--- config.mk ---
export PLATFORM = asap7
export DESIGN_NAME = fir_tap_mac
export DESIGN_NICKNAME = d
export VERILOG_FILES = /design/src/rtl/fir_tap_mac.sv
export SDC_FILE = /design/constraint.sdc
export NUM_CORES = 1
export LEC_CHECK = 0
export BUFFER_PORTS_ARGS = -buffer_cell BUFx2_ASAP7_75t_R
export CAP_MARGIN = 15
export CORE_MARGIN = 1
export CORE_UTILIZATION = 45
export CORNER = BC
export CTS_CLUSTER_SIZE = 40
export DETAILED_ROUTE_END_ITERATION = 12
export PLACE_DENSITY = 0.67
export SETUP_SLACK_MARGIN = 40.0
export SLEW_MARGIN = 30
export SYNTH_ARGS = -nofsm -noshare
export SYNTH_HDL_FRONTEND = slang
export SYNTH_SLANG_ARGS = --single-unit
--- constraint.sdc ---
# times in ps, capacitances in fF
create_clock -name clk -period 1368 [get_ports clk]
set_input_delay 136.8 -clock clk [delete_from_list [all_inputs] [get_ports clk]]
set_output_delay 136.8 -clock clk [all_outputs]
set_load 3 [all_outputs]
--- src/rtl/fir_tap_mac.sv ---
// Time-shared FIR tap MAC: snapshots the tap window on start and accumulates
// one tap*coef product per clock, then emits the sum with a one-cycle valid.
module fir_tap_mac #(
  parameter int DATA_WIDTH = 16,
  parameter int NUM_REGS   = 8,
  parameter int COEF_WIDTH = 16,
  parameter int ACC_WIDTH  = DATA_WIDTH + COEF_WIDTH + $clog2(NUM_REGS)
) (
  input  logic                                 clk,
  input  logic                                 rst,
  input  logic                                 start,
  input  logic [NUM_REGS-1:0][DATA_WIDTH-1:0]  pDataIn,
  input  logic [NUM_REGS-1:0][COEF_WIDTH-1:0]  coefIn,
  output logic                                 busy,
  output logic [ACC_WIDTH-1:0]                 yOut,
  output logic                                 yValid,
  output logic                                 startDropped
);

  localparam int IDX_W  = $clog2(NUM_REGS);
  localparam int PROD_W = DATA_WIDTH + COEF_WIDTH;

  typedef enum logic {IDLE, MAC} state_t;

  state_t                               state, state_next;
  logic [IDX_W-1:0]                     idx;
  logic [NUM_REGS-1:0][DATA_WIDTH-1:0]  win;
  logic [ACC_WIDTH-1:0]                 acc;
  logic signed [PROD_W-1:0]             prod;
  logic [ACC_WIDTH-1:0]                 acc_sum;
  logic                                 load;
  logic                                 last;

  assign prod    = $signed(win[idx]) * $signed(coefIn[idx]);
  assign acc_sum = acc + {{(ACC_WIDTH-PROD_W){prod[PROD_W-1]}}, prod};
  assign busy    = (state == MAC);

  always_ff @(posedge clk or posedge rst) begin
    if (rst) state <= IDLE;
    else     state <= state_next;
  end

  always_comb begin
    state_next = state;
    load       = 1'b0;
    last       = (idx == IDX_W'(NUM_REGS - 1));
    case (state)
      IDLE: if (start) begin
        load       = 1'b1;
        state_next = MAC;
      end
      MAC: if (last) state_next = IDLE;
      default: state_next = IDLE;
    endcase
  end

  always_ff @(posedge clk or posedge rst) begin
    if (rst) begin
      idx          <= '0;
      win          <= '0;
      acc          <= '0;
      yOut         <= '0;
      yValid       <= 1'b0;
      startDropped <= 1'b0;
    end else begin
      yValid       <= 1'b0;
      startDropped <= busy & start;
      if (load) begin
        win <= pDataIn;
        acc <= '0;
        idx <= '0;
      end else if (busy) begin
        acc <= acc_sum;
        if (last) begin
          // final tap bypasses acc so the result lands on the same edge
          yOut   <= acc_sum;
          yValid <= 1'b1;
          idx    <= '0;
        end else begin
          idx <= idx + IDX_W'(1);
        end
      end
    end
  end

endmodule
--- asap7_excerpts/config.mk ---
# From asap7/config.mk (excerpt)
# The design's config.mk overrides what is set with ?=.
export DONT_USE_CELLS          = *x1p*_ASAP7* *xp*_ASAP7*
export DONT_USE_CELLS          += SDF* ICG*
export IO_PLACER_H             ?= M4
export IO_PLACER_V             ?= M5
export PLACE_DENSITY ?= 0.60
export MIN_ROUTING_LAYER       ?= M2
export MIN_CLK_ROUTING_LAYER   ?= M4
export MAX_ROUTING_LAYER       ?= M7
--- asap7_excerpts/tech.lef ---
# From asap7/lef/asap7_tech_1x_201209.lef (excerpt)
LAYER M2
  TYPE ROUTING ;
  DIRECTION HORIZONTAL ;
  WIDTH 0.018 ;
  PITCH 0.045 0.036 ;
END M2
LAYER M3
  TYPE ROUTING ;
  DIRECTION VERTICAL ;
  PITCH 0.036 ;
  WIDTH 0.018 ;
END M3
LAYER M4
  TYPE ROUTING ;
  DIRECTION HORIZONTAL ;
  PITCH 0.048 ;
  WIDTH 0.024 ;
END M4
LAYER M5
  TYPE ROUTING ;
  DIRECTION VERTICAL ;
  PITCH 0.048 ;
  WIDTH 0.024 ;
END M5
LAYER M6
  TYPE ROUTING ;
  DIRECTION HORIZONTAL ;
  PITCH 0.064 ;
  WIDTH 0.032 ;
END M6
LAYER M7
  TYPE ROUTING ;
  DIRECTION VERTICAL ;
  PITCH 0.064 ;
  WIDTH 0.032 ;
  TYPE ROUTING ;
  DIRECTION VERTICAL ;
END M7
# From asap7/lef/asap7sc7p5t_28_R_1x_220121a.lef (excerpt)
SITE asap7sc7p5t
  CLASS CORE ;
  SIZE 0.054 BY 0.270 ;
END asap7sc7p5t
--- asap7_excerpts/setRC.tcl ---
# From asap7/setRC.tcl (excerpt)
# Resistance in kohm and capacitance in fF, per um of wire. Final timing uses extracted values instead.
set_layer_rc -layer M2 -resistance 4.62311E-02 -capacitance 1.84542E-01
set_layer_rc -layer M3 -resistance 3.63251E-02 -capacitance 1.53955E-01
set_layer_rc -layer M4 -resistance 2.03083E-02 -capacitance 1.89434E-01
set_layer_rc -layer M5 -resistance 1.93005E-02 -capacitance 1.71593E-01
set_layer_rc -layer M6 -resistance 1.18619E-02 -capacitance 1.76146E-01
set_layer_rc -layer M7 -resistance 1.25311E-02 -capacitance 1.47030E-01
set_wire_rc -signal -resistance 3.23151E-02 -capacitance 1.73323E-01
set_wire_rc -clock -resistance 5.13971E-02 -capacitance 1.44549E-01
--- asap7_excerpts/cells.lib ---
/* Excerpt of the cell library that the flow read, with its values unchanged. Cells: for some kinds
   of gate, the type with the most instances after synthesis (run 1). It also covers part of the
   worst setup path after layout (run 1). Delay tables are given for some arcs of that path. The
   other tables are samples, cut to their first index points. Units and nominal conditions, the same
   in each file, are given once. Other cells, attributes and tables are omitted. */
/* asap7/lib/NLDM/asap7sc7p5t_INVBUF_RVT_FF_nldm_220122.lib.gz */
library (asap7sc7p5t_INVBUF_RVT_FF_nldm_211120) {
  delay_model : table_lookup;
  capacitive_load_unit (1,ff);
  leakage_power_unit : "1pW";
  time_unit : "1ps";
  voltage_unit : "1V";
  nom_temperature : 0;
  nom_voltage : 0.77;
  operating_conditions (PVT_0P77V_0C) {
    process : 1;
    temperature : 0;
    voltage : 0.77;
  }
  lu_table_template (delay_template_7x7_x1) {
    variable_1 : input_net_transition;
    variable_2 : total_output_net_capacitance;
  }
  cell (BUFx16f_ASAP7_75t_R) {
    area : 0.32076;
    pin (Y) {
      direction : output;
      function : "A";
      timing () {
        related_pin : "A";
        timing_sense : positive_unate;
        timing_type : combinational;
        cell_rise (delay_template_7x7_x1) {
          index_1 ("5, 10, 20, 40, 80, 160, 320");
          index_2 ("11.52, 23.04, 46.08, 92.16, 184.32, 368.64, 737.28");
          values ( \
            "14.8431, 17.6043, 22.475, 31.6194, 49.5529, 85.2844, 156.68", \
            "16.3919, 19.1444, 24.0205, 33.1706, 51.137, 86.8441, 158.235", \
            "19.241, 21.9877, 26.831, 35.9678, 53.9177, 89.6474, 161.041", \
            "23.3116, 26.1329, 31.077, 40.2238, 58.1562, 93.8836, 165.28", \
            "28.6731, 31.6045, 36.6105, 45.7797, 63.7812, 99.5095, 170.827", \
            "35.3562, 38.506, 43.7962, 52.9194, 70.8734, 106.567, 178.273", \
            "43.3387, 46.8634, 52.4107, 61.8639, 79.7734, 115.32, 186.714" \
          );
        }
      }
    }
    pin (A) {
      direction : input;
      capacitance : 2.5975;
    }
  }
  cell (INVx1_ASAP7_75t_R) {
    area : 0.04374;
    leakage_power () {
      value : 32.6162;
    }
    pin (Y) {
      direction : output;
      function : "!A";
    }
    pin (A) {
      direction : input;
      capacitance : 0.683716;
    }
  }
}
/* asap7/lib/NLDM/asap7sc7p5t_SIMPLE_RVT_FF_nldm_211120.lib.gz */
library (asap7sc7p5t_SIMPLE_RVT_FF_nldm_250407) {
  lu_table_template (delay_template_7x7) {
    variable_1 : input_net_transition;
    variable_2 : total_output_net_capacitance;
  }
  power_lut_template (power_template_7x7) {
    variable_1 : input_transition_time;
    variable_2 : total_output_net_capacitance;
  }
  cell (AND2x2_ASAP7_75t_R) {
    area : 0.08748;
    cell_leakage_power : 91.3895;
    leakage_power () {
      value : 91.3895;
    }
    pin (Y) {
      direction : output;
      function : "(A * B)";
      timing () {
        related_pin : "B";
        timing_sense : positive_unate;
        timing_type : combinational;
        cell_fall (delay_template_7x7) {
          index_1 ("5, 10, 20, 40, 80, 160, 320");
          index_2 ("1.44, 2.88, 5.76, 11.52, 23.04, 46.08, 92.16");
          values ( \
            "13.9294, 16.1726, 19.993, 26.9498, 40.448, 67.2566, 120.767", \
            "15.5715, 17.8149, 21.6388, 28.6146, 42.1023, 68.8939, 122.448", \
            "18.7696, 20.9977, 24.8384, 31.8057, 45.2973, 72.1149, 125.675", \
            "23.5796, 25.9486, 29.8863, 36.932, 50.426, 77.243, 130.764", \
            "30.38, 32.9329, 37.0757, 44.2087, 57.7727, 84.57, 138.107", \
            "40.1348, 43.0062, 47.404, 54.7516, 68.3536, 95.1079, 148.678", \
            "54.5025, 57.6843, 62.6229, 70.5026, 84.3015, 110.899, 164.382" \
          );
        }
      }
    }
    pin (A) {
      direction : input;
      capacitance : 0.565527;
    }
    pin (B) {
      direction : input;
      capacitance : 0.577011;
    }
  }
  cell (FAx1_ASAP7_75t_R) {
    area : 0.20412;
    cell_leakage_power : 145.43;
    leakage_power () {
      value : 145.43;
    }
    pin (CON) {
      direction : output;
      function : "(!A * !B) + (!A * !CI) + (!B * !CI)";
      internal_power () {
        related_pin : "CI";
        rise_power (power_template_7x7) {
          index_1 ("5, 10, 20");
          index_2 ("0.72, 1.44");
          values ( \
            "0.563796, 0.567679", \
            "0.555499, 0.561588", \
            "0.542444, 0.551325" \
          );
        }
      }
    }
    pin (SN) {
      direction : output;
      function : "(A * B * !CI) + (A * !B * CI) + (!A * B * CI) + (!A * !B * !CI)";
    }
    pin (A) {
      direction : input;
      capacitance : 2.04328;
    }
    pin (B) {
      direction : input;
      capacitance : 2.24198;
    }
    pin (CI) {
      direction : input;
      capacitance : 1.65129;
    }
  }
  cell (NAND2x1_ASAP7_75t_R) {
    area : 0.08748;
    cell_leakage_power : 73.0228;
    leakage_power () {
      value : 73.0228;
    }
    pin (Y) {
      direction : output;
      function : "(!A) + (!B)";
    }
    pin (A) {
      direction : input;
      capacitance : 1.07898;
    }
    pin (B) {
      direction : input;
      capacitance : 1.08055;
    }
  }
}
# Yosys cells after proc, flatten, opt, wreduce, memory -nomap -nowiden
# Cells that the tools add are included.
# op_classes
n_addsub	2
multipliers	1
magnitude_cmp	1
eq_ne	1
mux	16
bitwise	3
n_reduce_logical	2
# op_table
operator	n
binary-select mux 16 bit (select 3 bit)	2
two-way mux 35 bit	2
adder 35 bit	1
multiplier 16 x 16 -> 32 bit	1
two-way mux 16 bit	2
two-way mux 3 bit	3
two-way mux 1 bit	6
< comparator 3 x 4 -> 1 bit, second input constant	1
adder 3 x 1 -> 3 bit, second input constant	1
== test 3 bit, second input constant	1
AND reduction 3 bit	1
NOT 1 bit	2
case mux 1 bit (2 select lines)	1
nonzero test 2 bit	1
AND 1 bit	1
# word_totals
register_bits	204
input_bits	259
out_inout_bits	38
wordCells	40

# Longest topological paths before layout
# Gate-level depths: netlist (run 1).
# depth
ltp_word	6
ltp_mapped	44
ltp_nobuf	37

# Worst setup path before layout (run 1)
# No wires, ideal clock.
# synth_timing
path_kind	reg-to-reg
startpoint	register idx[1]
endpoint	register yOut[34]
setup_time_ps	5.9
arrival_time_ps	1053.6
t_required_ps	1362.1
setup_slack_ps	308.4
path_stages_with_launch	45
n_path_buf	8
synth_period_minus_slack_ps	1059.6
cell_sequence	DFFASRHQNx1 BUFx3 BUFx3 BUFx2 BUFx2 BUFx2 BUFx2 NAND2x1 OA211x2 AO21x1 OA21x2 BUFx2 BUFx2 AND2x2 FAx1 INVx1 FAx1 INVx1 (+9 left out) AO21x1 OA211x2 OAI21x1 NAND2x1 OA21x2 MAJx2 MAJx2 MAJx2 MAJx2 XNOR2x2 XNOR2x2 AND2x2 NAND3x1 AO22x1 AO22x1 AND5x1 AOI221x1 OA211x2
# synth_between
elab_chain_cells	4
word_cells_on_any_way	8
classes_between	add/sub: 1; mul: 1; eq/ne: 1; mux: 4; reduce/logical: 1
# synth_rtl
element	line	text
start: declaration	26	logic [IDX_W-1:0] idx;
start signal: assignment	80	idx <= idx + IDX_W'(1);
binary-select mux 16 bit (select 3 bit)	34	assign prod = $signed(win[idx]) * $signed(coefIn[idx]);
two-way mux 16 bit (implied by the code)	34	
multiplier 16 x 16 -> 32 bit	34	
adder 35 bit	35	assign acc_sum = acc + {{(ACC_WIDTH-PROD_W){prod[PROD_W-1]}}, prod};
end signal: assignment	76	yOut <= acc_sum;
end: declaration	15	output logic [ACC_WIDTH-1:0] yOut,
# Several ways; a longest one is shown, not always the timed one. The select of a mux whose other input is x is not followed.
# A chain may end at the register's enable or synchronous reset.

# Worst setup path after layout (run 1)
# layout_timing
startpoint	register idx[0]
endpoint	register yOut[34]
# The elaborated chain is that of the path after synthesis.

# Cells and area after synthesis (run 1), for the excerpt's cell types
# synth_cells_by_type
lib_cell	n	total_area_um2
INVx1	512	22.395
NAND2x1	333	29.131
AND2x2	283	24.757
FAx1	231	47.152
other types (45)	1548	229.722
total	2907	353.157

# Worst setup path after layout (run 1), arc by arc
# Loads are pin plus wire capacitance. Wire resistance can move a delay away from a plain table lookup.
# layout_path_start
path_kind	reg-to-reg
launch_clock_arrival_ps	66.6
# layout_arcs
lib_cell	arc	edges	wire_delay_in_ps	in_slew_ps	output_load_fF	arc_delay_ps	out_arrival_ps
DFFASRHQNx1	CLK -> QN	rise -> rise	0.0	13.2	1.35	42.4	109.0
BUFx6f	A -> Y	rise -> rise	0.0	17.6	28.95	20.3	129.3
BUFx16f	A -> Y	rise -> rise	16.3	59.9	67.06	28.4	174.0
INVx2	A -> Y	rise -> fall	43.1	136.5	29.88	70.8	287.9
BUFx3	A -> Y	fall -> fall	8.6	111.3	21.65	43.9	340.5
AO21x1	A1 -> Y	fall -> fall	8.6	53.0	0.59	24.4	373.4
AND2x2	B -> Y	fall -> fall	0.0	7.6	0.70	13.6	387.1
AO21x1	B -> Y	fall -> fall	0.1	9.0	0.73	15.9	403.1
AO21x1	A2 -> Y	fall -> fall	0.0	10.1	21.99	56.8	459.9
NAND2x1	B -> Y	fall -> rise	11.5	129.0	2.40	34.6	505.9
FAx1	B -> SN	rise -> fall	0.2	40.3	2.14	54.1	560.2
FAx1	A -> SN	fall -> fall	0.2	46.7	0.76	36.0	596.4
(+16 left out)	-	-	-	-	-	-	-
MAJx2	C -> Y	fall -> fall	0.1	9.9	2.36	22.3	1023.2
MAJx2	C -> Y	fall -> fall	0.2	12.8	1.17	21.0	1044.4
MAJx2	C -> Y	fall -> fall	0.1	9.7	0.99	19.9	1064.4
XNOR2x2	B -> Y	fall -> rise	0.1	9.3	4.79	26.1	1090.6
XNOR2x2	B -> Y	rise -> fall	0.9	19.8	4.66	32.7	1124.2
AND2x2	B -> Y	fall -> fall	0.3	17.3	1.44	17.9	1142.3
NAND3x1	C -> Y	fall -> rise	0.1	8.2	1.63	14.5	1156.9
AO22x1	A1 -> Y	rise -> rise	0.1	24.5	0.67	19.1	1176.1
AO22x1	A2 -> Y	rise -> rise	0.1	9.1	4.14	27.3	1203.5
AND5x1	C -> Y	rise -> rise	0.4	29.9	1.07	32.9	1236.8
AOI221x1	C -> Y	rise -> fall	0.1	15.0	0.52	9.6	1246.5
OA211x2	B -> Y	fall -> fall	0.0	20.1	0.66	28.8	1275.3
# layout_capture
arrival_time_ps	1275.4
t_required_ps	1426.7
setup_slack_ps	151.3

==> results of run 1 <==
[worst paths after layout]
kind,from,endpoint,slack (ps),cells past startpoint
worst max-delay path,idx[0],yOut[34],151,39
worst min-delay path,yOut[14],yOut[14],39,1
worst max register to register,idx[0],yOut[34],151,39
worst min register to register,yOut[14],yOut[14],39,1
max in group asynchronous,rst,win[102],1138,4
min in group asynchronous,rst,acc[1],80,2
[flip-flops by register name, indices dropped and copies added, names as in the netlist]
| name | cells |
|---|---|
| win | 128 |
| acc | 35 |
| yOut | 35 |
| idx | 3 |
| busy | 1 |
| startDropped | 1 |
| yValid | 1 |
[area by class of cell]
class | count | area (µm²) | area share
inverter | 515 | 22.6 | 0.0581
timing repair buffer | 313 | 24.7 | 0.0635
clock inverter | 6 | 1.33 | 0.00341
clock buffer | 18 | 4.65 | 0.0120
tie | 204 | 8.92 | 0.0229
multi-input combinational | 2038 | 242 | 0.622
sequential | 204 | 77.3 | 0.199
tap | 258 | 7.52 | 0.0193
[stage by stage]
step	hold WS, ps	setup slack (ps)	instances	utilization
after floorplan	37.4	308	3110	-
after global routing	39.7	123	3556	0.500
final	38.7	151	3556	0.500
after CTS	39.1	186	3551	0.498
after detailed placement	38.9	192	3527	0.490
after global placement	38.8	197	3525	0.490
[cell families after synthesis]
logic type	after synthesis	share of synthesized area
and+or+nand+nor	946	0.243
AOI/OAI and AO/OA	596	0.194
buffers and inverters	664	0.0963
adders and majority gates	298	0.158
xor gates and xnor gates	198	0.0899
other	1	0.000124
DFF	204	0.219
[synthesized netlist by cell type (5+ instances only)]
cell type    count
AND2x2         283
AND3x1          39
AND4x1          15
AND5x1           6
AO211x2          6
AO21x1         120
AO221x1         10
AO22x1          18
AO31x2           7
AO32x1          11
AOI21x1         22
AOI221x1         5
BUFx2          133
BUFx3            9
DFFASRHQNx1    204
FAx1           231
INVx1          512
MAJx2           67
NAND2x1        333
NAND3x1         13
NOR2x1          60
NOR3x1          12
OA211x2        110
OA21x2         190
OA22x2           6
OA31x2          10
OAI21x1         45
OAI22x1         20
OR2x2           72
OR3x1           86
OR4x1           21
XNOR2x2        140
XOR2x2          58
[placed cells by master, fill, tap and decap left out, drive strengths merged, types with 3 or more instances in the layout]
cell | Yosys | final
OA211 | 110 | 110
AO31 | 7 | 7
AOI21 | 22 | 22
INV | 515 | 518
AO21 | 121 | 121
XNOR2 | 140 | 140
OAI21 | 45 | 45
NOR2 | 60 | 60
AND3 | 39 | 39
OR3 | 86 | 86
AND5 | 7 | 7
AO211 | 6 | 6
OA31 | 10 | 10
OA221 | 4 | 4
AOI221 | 5 | 5
OAI22 | 20 | 20
MAJ | 67 | 67
AO221 | 10 | 10
TIEHI | 1 | 204
OA33 | 3 | 3
NAND3 | 13 | 13
BUF | 149 | 331
AO32 | 11 | 11
XOR2 | 58 | 58
CKINVDC | 0 | 3
NAND2 | 335 | 335
AND4 | 15 | 15
AO22 | 20 | 20
FA | 231 | 231
AOI22 | 3 | 3
DFFASRHQN | 204 | 204
NOR3 | 12 | 12
OA21 | 190 | 190
OR4 | 22 | 22
OA22 | 6 | 6
AND2 | 283 | 283
OR2 | 72 | 72
[per-layer routing]
metal,up-vias,wire length [µm],share of wire,track usage
M7,-,0,0,0
M4,154,963,0.12,0.0406
M5,8,174,0.022,0.0124
M6,0,27,0.0035,0.00151
M1,9342,-,-,-
M2,14100,3020,0.39,0.257
M3,1396,3580,0.46,0.197
==> impl_results.md, run 1 <==
- Fmax: 822 MHz
- Dpl cell area: 381 µm²
- Wirelength per Cell: 2.18 µm
- Area Growth Syn to Fin: 10.1%
- DR pass1 iterations: 4
- Initial Utilization: 0.454
- DRC viols: 0
- Slowest stage cell, crit path: FAx1
- Number of synthesized register bits: 204
- GPL Wtd Cong: 0.584
- First-pass GRT wire length: 12.2 mm
- Max Cap Viol: 0
- DP Wirelength: 6.15 mm
- Row Count: 103
- Die Width: 30.0 µm
- Post-CTS setup buffers: 0
- Netlist cell types: 49
- Number of port buffers: 296
- Clk_skew: 7.53 ps
- Largest net degree at the start of global routing: 132
- Worst Tran Pin Value: 193 ps
- Arrival time worst endpoint: 1275 ps
- RSZ-0062 raised after global routing: false
- GRT Total Usage: 0.104
- Seq/Total Area, Yosys: 0.219
- CP Launch Type: flop
- Hold buffer count at CTS: 0
- Ports: 297
- Status: finished clean
- Final min period: 1217 ps
- Final Max Tran Viols: 0
- CTS Buf Count: 14
- Worst slew margin: 0.396
- Full die area: 901 µm²
- Final Cell Area: 389 µm²
- Final wirelength: 7.77 mm
- Chip height: 30.0 µm
- Sink Count: 204
- Post-route ant nets: 0
- Initial DRC count: 630
- Top FF cell, synth: DFFASRHQNx1
- Vias: 25000
- Worst Hold Class: reg -> reg
- CP max stage delay: 73 ps
- Worst path most repeated cell: FAx1
- Area leader, netlist: DFFASRHQNx1
- Worst Path Max Fanout: 79
- Nets: 3780
- Post-synthesis instance total: 2907
- Async SR Flop Fraction: 1.00
- Ant. Diodes: 0
- Synth warnings: 1
- Syn_area_per_cell: 0.121 µm²
- CTS Buffer Depth: 3
- Share of Yosys cell area claimed by the top area cell type: 0.219
- Worst skew pair latency: 68 ps
- Post-CTS Resized: 0
- Req. time, crit path: 1427 ps
- Root Buffer: BUFx8
- Fillers: 4325
- CP delay by family, top: adder cells
- Hold Vio Cnt, Final: 0
- Overflow after GRT: 0
- Top post-synthesis cells by area: DFFASRHQNx1, FAx1, NAND2x1, AND2x2, XNOR2x2
- H-tree level count: 1
- Vias per inst: 7.03
- Core area: 778 µm²
- Worst Path Buf+Inv: 8
- Setup crit end kind: flop
- CTS tree: done
- Fin crit share: 0.889
- Clock transition at path regs: 13 ps
- Setup TNS: 0 ps
- Netlist Area Pre-Place: 353 µm²
- Setup violators final: 0
- Vias in the first global route: 23200
- Share of cells above drive strength 1: 0.396
- WS Path Type: reg -> reg
Power of run 1 is left out: the tool's default activity adds up to more than one toggle a clock period on the data nets, which glitch-free logic cannot reach.
==> inputs of run 2 (changes only) <==
Settings changed: CORE_UTILIZATION 45 to 40, PLACE_DENSITY 0.67 to 0.63, SLEW_MARGIN 30 to unset.
Clock period 1368 ps to 1010 ps, I/O delays scaled along.
==> run 2 against run 1 <==
Compared with the run above: count of clock-buffer cells in the layout is the same; cell count increased by 5.3%; clock skew rose by 3.0 ps; core utilization is 3.2 points lower; first-iteration DRC count is 3.2% higher; critical endpoint unchanged.
==> impl_results.md, run 2 (synthesis gave the netlist of run 1 again) <==
- CP Launch Type: flop
- Number of port buffers: 296 (unchanged)
- Commonest non-fill, non-tap cells in the layout: INVx1, NAND2x1, BUFx2
- Worst skew pair latency: 70 ps (+2 ps)
- Share of cells above drive strength 1: 0.434 (+0.0380)
- Worst Path Max Fanout: 18 (-77%)
- Chip height: 31.7 µm (+5.7%)
- Worst path most repeated cell: MAJx2
- Core area: 872 µm² (+12%)
- Root Buffer: BUFx8
- Row Count: 109 (+5.8%)
- Sink Count: 204 (unchanged)
- Dpl ws: -15.7 ps (-208 ps)
- Fin crit share: 0.949 (+0.0594)
- Reg area: 77.3 µm² (unchanged)
- Hold Vio Cnt, Final: 0 (unchanged)
- Final worst slack: 51.7 ps (-99.6 ps)
- First-pass GRT wire length: 12.7 mm (+3.9%)
- Overflow after GRT: 0 (unchanged)
- RSZ-0062 raised after global routing: true
- Fillers: 4686 (+8.3%)
- Worst slew margin: 0.175 (-0.222)
- DR pass1 iterations: 4 (unchanged)
- Final Max Tran Viols: 0 (unchanged)
- Area of the multi-input gates: 244 µm² (+1.0%)
- Setup TNS: 0 ps (unchanged)
- Initial DRC count: 650 (+3.2%)
- Largest regs: win: 128 flops, acc: 35 flops, yOut: 35 flops
- Arrival time worst endpoint: 1016 ps (-260 ps)
- Req. time, crit path: 1067 ps (-359 ps)
- Most common cell after layout, fill and taps aside: INVx1
- Clock transition at path regs: 16 ps (+3 ps)
- Worst Tran Pin Value: 264 ps (+70.9 ps)
- CP max stage delay: 47 ps (-26 ps)
- CTS Buffer Depth: 3 (unchanged)
- CTS tree: done
- Area Growth Syn to Fin: 15.5%
- Dpl cells: 3604 (+2.2%)
- GRT Total Usage: 0.0962 (-0.00730)
- Max FFs per register: 128 (unchanged)
- Status: finished clean
- Clk_skew: 10.5 ps (+2.98 ps)
- Nets: 3954 (+4.6%)
- Vias per inst: 6.95 (-1.2%)
- Full die area: 1010 µm² (+12%)
- Layout Cells excl Fill: 3745 (+5.3%)
- Die Width: 31.7 µm (+5.7%)
- Setup crit end kind: flop
- Vias: 26000 (+4.0%)
- Worst Path Buf+Inv: 10 (+2)
- H-tree level count: 1 (unchanged)
- Core Util, Final: 0.468 (-0.0323)
- Final min period: 958 ps (-258 ps)
- Vias in the first global route: 23800 (+2.6%)
- Ant. Diodes: 0 (unchanged)
- Largest net degree at the start of global routing: 106 (-20%)
- DP Wirelength: 6.55 mm (+6.5%)
- Top reg by flops: win
- Ports: 297 (unchanged)
- CP delay by family, top: adder cells
- Worst Hold Class: reg -> reg
- Wirelength per Cell: 2.21 µm (+1.3%)
- GPL Wtd Cong: 0.589 (+0.87%)
- Fmax: 1040 MHz (+27%)
- Setup violators final: 0 (unchanged)
- Initial Utilization: 0.405 (-0.0492)
- WS Path Type: reg -> reg
- Final wirelength: 8.29 mm (+6.7%)
- DRC viols: 0 (unchanged)
- Slowest stage cell, crit path: DFFASRHQNx1
- CTS Buf Count: 14 (unchanged)
- Flop-to-flop setup slack: 52 ps (-100 ps)
- Max Cap Viol: 0 (unchanged)
- Post-route ant nets: 0 (unchanged)
-- run 2: repair_timing --
| item | in CTS | in global routing |
|---|---|---|
| hold buffers | 0 | 0 |
| gates resized for setup | 9 | 63 |
| pin swaps | 21 | 100 |
| cloned | 0 | 10 |
| setup buffers | 23 | 84 |
| setup endpoints to repair | 15 | 20 |
-- run 2: layer usage --
layer  vias to the layer above  routed length (µm)  GRT usage
M1                        9689                   -          -
M3                        1408                3960      0.189
M7                           -                   0          0
M5                           2                 173     0.0112
M2                       14800                3230      0.238
M6                           0                   0          0
M4                         151                 930     0.0324
-- run 2: cell type report --
class                           instances  share of cell area
Clock buffer                           18              0.0111
Clock inverter                          6             0.00329
Inverter                              515              0.0555
Multi-Input combinational cell       2042               0.599
Sequential cell                       204               0.190
Tap cell                              273              0.0195
Tie cell                              204              0.0219
Timing Repair Buffer                  483               0.100
-- run 2: worst paths after layout --
check,from,end,depth (start not counted)
worst max-delay path,idx[1],yOut[34],41
worst min-delay path,yOut[17],yOut[17],1
worst max register to register,idx[1],yOut[34],41
worst min register to register,yOut[17],yOut[17],1
max in group asynchronous,rst,win[19],3
min in group asynchronous,rst,win[79],2
-- run 2: worst register-to-register path, delay by kind of cell (launching register included) --
kind / cells / stage delay [ps]
adders and majority gates: 15 / 386
buffers and inverters: 10 / 176
AOI/OAI and AO/OA: 8 / 163
and+or+nand+nor: 6 / 117
xor gates and xnor gates: 2 / 59
DFF: 1 / 47
-- run 2: per-stage QoR --
stage / instance area [µm²] / hold WS (ps)
after floorplan: 365 / 37.4
after global placement: 388 / 39.8
after detailed placement: 388 / 38.9
after CTS: 397 / 37.9
after global routing: 408 / 39.5
final: 408 / 38.9
Power of run 2 is left out for the same reason.
==> inputs of run 3 (changes only) <==
Settings changed: CELL_PAD_IN_SITES_DETAIL_PLACEMENT set to 1, CELL_PAD_IN_SITES_GLOBAL_PLACEMENT set to 1, PLACE_DENSITY 0.63 to 0.73, SLEW_MARGIN set to 20.
Clock period 1010 ps to 1045 ps, I/O delays scaled along.
==> run 3 against run 2 <==
Compared with the run above: maximum frequency shrank 2.4%; clock skew shrank 1.5 ps; worst setup slack gained 11 ps; register-to-register slack gained 11 ps; sequential share of layout area grew 0.30 points; die area is the same; critical path depth shrank 1; count of clock-buffer cells in the layout shrank 2; global-route usage grew 0.34 points; final area shrank 1.6%; via count grew 0.35%; non-clock buffer count shrank 48; critical endpoint unchanged.
==> impl_results.md, run 3 (synthesis gave the netlist of run 1 again) <==
- Overflow after GRT: 0 (unchanged)
- Worst slew margin: 0.270 (+0.0952)
- Reg2Reg Depth: 40 (-2.4%)
- Max Cap Viol: 0 (unchanged)
- Full die area: 1010 µm² (unchanged)
- CTS Buffer Depth: 3 (unchanged)
- Vias per inst: 7.07 (+1.7%)
- Post-route ant nets: 0 (unchanged)
- Initial Utilization: 0.405 (unchanged)
- Setup violators final: 0 (unchanged)
- Worst Path Buf+Inv: 9 (-1)
- Commonest non-fill, non-tap cells in the layout: INVx1, NAND2x1, BUFx2
- Hold Vio Cnt, Final: 0 (unchanged)
- Max FFs per register: 128 (unchanged)
- Setup TNS: 0 ps (unchanged)
- CTS Buf Count: 14 (unchanged)
- Die Width: 31.7 µm (unchanged)
- CP max stage delay: 60 ps (+14 ps)
- Arrival time worst endpoint: 1041 ps (+25 ps)
- Worst Hold Class: reg -> reg
- Clk_skew: 8.96 ps (-1.55 ps)
- Core area: 872 µm² (unchanged)
- Root Buffer: BUFx8
- Chip height: 31.7 µm (unchanged)
- H-tree level count: 1 (unchanged)
- First-pass GRT wire length: 13.0 mm (+3.0%)
- Nets: 3904 (-1.3%)
- CTS tree: done
- Number of port buffers: 296 (unchanged)
- CP Launch Type: flop
- Top reg by flops: win
- Status: finished clean
- Clock transition at path regs: 13 ps (-3 ps)
- Worst hold path depth: 1 (unchanged)
- Vias: 26100 (+0.35%)
- Worst Tran Pin Value: 234 ps (-30.5 ps)
- WS Path Type: reg -> reg
- Largest regs: win: 128 flops, acc: 35 flops, yOut: 35 flops
- DRC viols: 0 (unchanged)
- DP Wirelength: 6.83 mm (+4.2%)
- Most common cell after layout, fill and taps aside: INVx1
- Fin crit share: 0.940 (-0.00901)
- Wirelength per Cell: 2.32 µm (+4.9%)
- Area Growth Syn to Fin: 13.7%
- Worst Path Max Fanout: 28 (+10)
- Ports: 297 (unchanged)
- Min Hold Slack: 38.8 ps (-0.175 ps)
- Fmax: 1020 MHz (-2.4%)
- Final Max Tran Viols: 0 (unchanged)
- Worst skew pair latency: 71 ps (about the same)
- CP delay by family, top: adder cells
- Initial DRC count: 633 (-2.6%)
- Worst path most repeated cell: FAx1
- Final min period: 982 ps (+23.8 ps)
- Final wirelength: 8.59 mm (+3.5%)
- GRT Total Usage: 0.0997 (+0.00345)
- Largest net degree at the start of global routing: 133 (+25%)
- GPL Wtd Cong: 0.581 (-1.4%)
- RSZ-0062 raised after global routing: false
- DR pass1 iterations: 4 (unchanged)
- Ant. Diodes: 0 (unchanged)
- Slowest stage cell, crit path: DFFASRHQNx1
- WP depth: 40 (-2.4%)
- Sink Count: 204 (unchanged)
- Setup crit end kind: flop
- Req. time, crit path: 1104 ps (+37 ps)
- Share of cells above drive strength 1: 0.422 (-0.0118)
- Row Count: 109 (unchanged)
- Vias in the first global route: 24300 (+2.1%)
-- run 3: cell types whose count changed in the layout (fill, tap and decap cells not counted), moves of 3 or more --
cell / change
BUFx3: -44
AND2x2: +11
AND2x4: -11
BUFx6f: -7
NAND2x1: +7
NAND2x2: -7
BUFx12: +3
BUFx12f: -3
INVx5: +3
-- run 3: path summary, 6_finish.rpt --
check,startpoint,to,slack [ps]
max,idx[1],yOut[34],63
min,yOut[12],yOut[12],39
max reg2reg,idx[1],yOut[34],63
min reg2reg,yOut[12],yOut[12],39
max in group asynchronous,rst,yOut[5],828
min in group asynchronous,rst,win[91],52
-- run 3: routing by layer --
metal,routed length (µm),vias up,track usage
M7,0,-,0
M1,-,9585,-
M3,4040,1293,0.194
M2,3390,15100,0.247
M6,0,0,0
M4,930,171,0.0331
M5,229,2,0.0146
-- run 3: timing repair --
action	CTS	global route
endpoints found under the setup margin	14	14
pin swaps	15	56
hold buffers	0	0
cloned	0	6
resized for setup	10	47
setup buffers	18	61
endpoints found under the hold margin	0	0
-- run 3: worst register-to-register path, delay by kind of cell, from the launching register on --
family | cells | stage delay (ps)
compound gates | 9 | 181
xor+xnor | 3 | 87
fa+ha+maj | 10 | 284
buf+inv | 9 | 169
flops | 1 | 60
simple gates | 9 | 193
-- run 3: area by class of cell --
cell class                 count  area (µm²)
fill                        6016         471
multi-input combinational   2039         242
sequential                   204        77.3
timing repair buffer         435        36.6
inverter                     515        22.7
tie                          204        8.92
tap                          273        7.96
clock buffer                  16        4.36
clock inverter                 8        1.28
timing repair inverter         1      0.0583
-- run 3: per-stage QoR --
stage / std cells / cell area [µm²] / worst slack, ps / utilization
floorplan: 3110 / 363 / 40.0 / -
global placement: 3584 / 386 / 12.2 / 0.442
detailed placement: 3584 / 386 / 5.31 / 0.442
CTS: 3626 / 393 / 41.2 / 0.451
global route: 3695 / 402 / 31.9 / 0.460
finish: 3695 / 402 / 62.9 / 0.460
Power of run 3 is left out for the same reason.
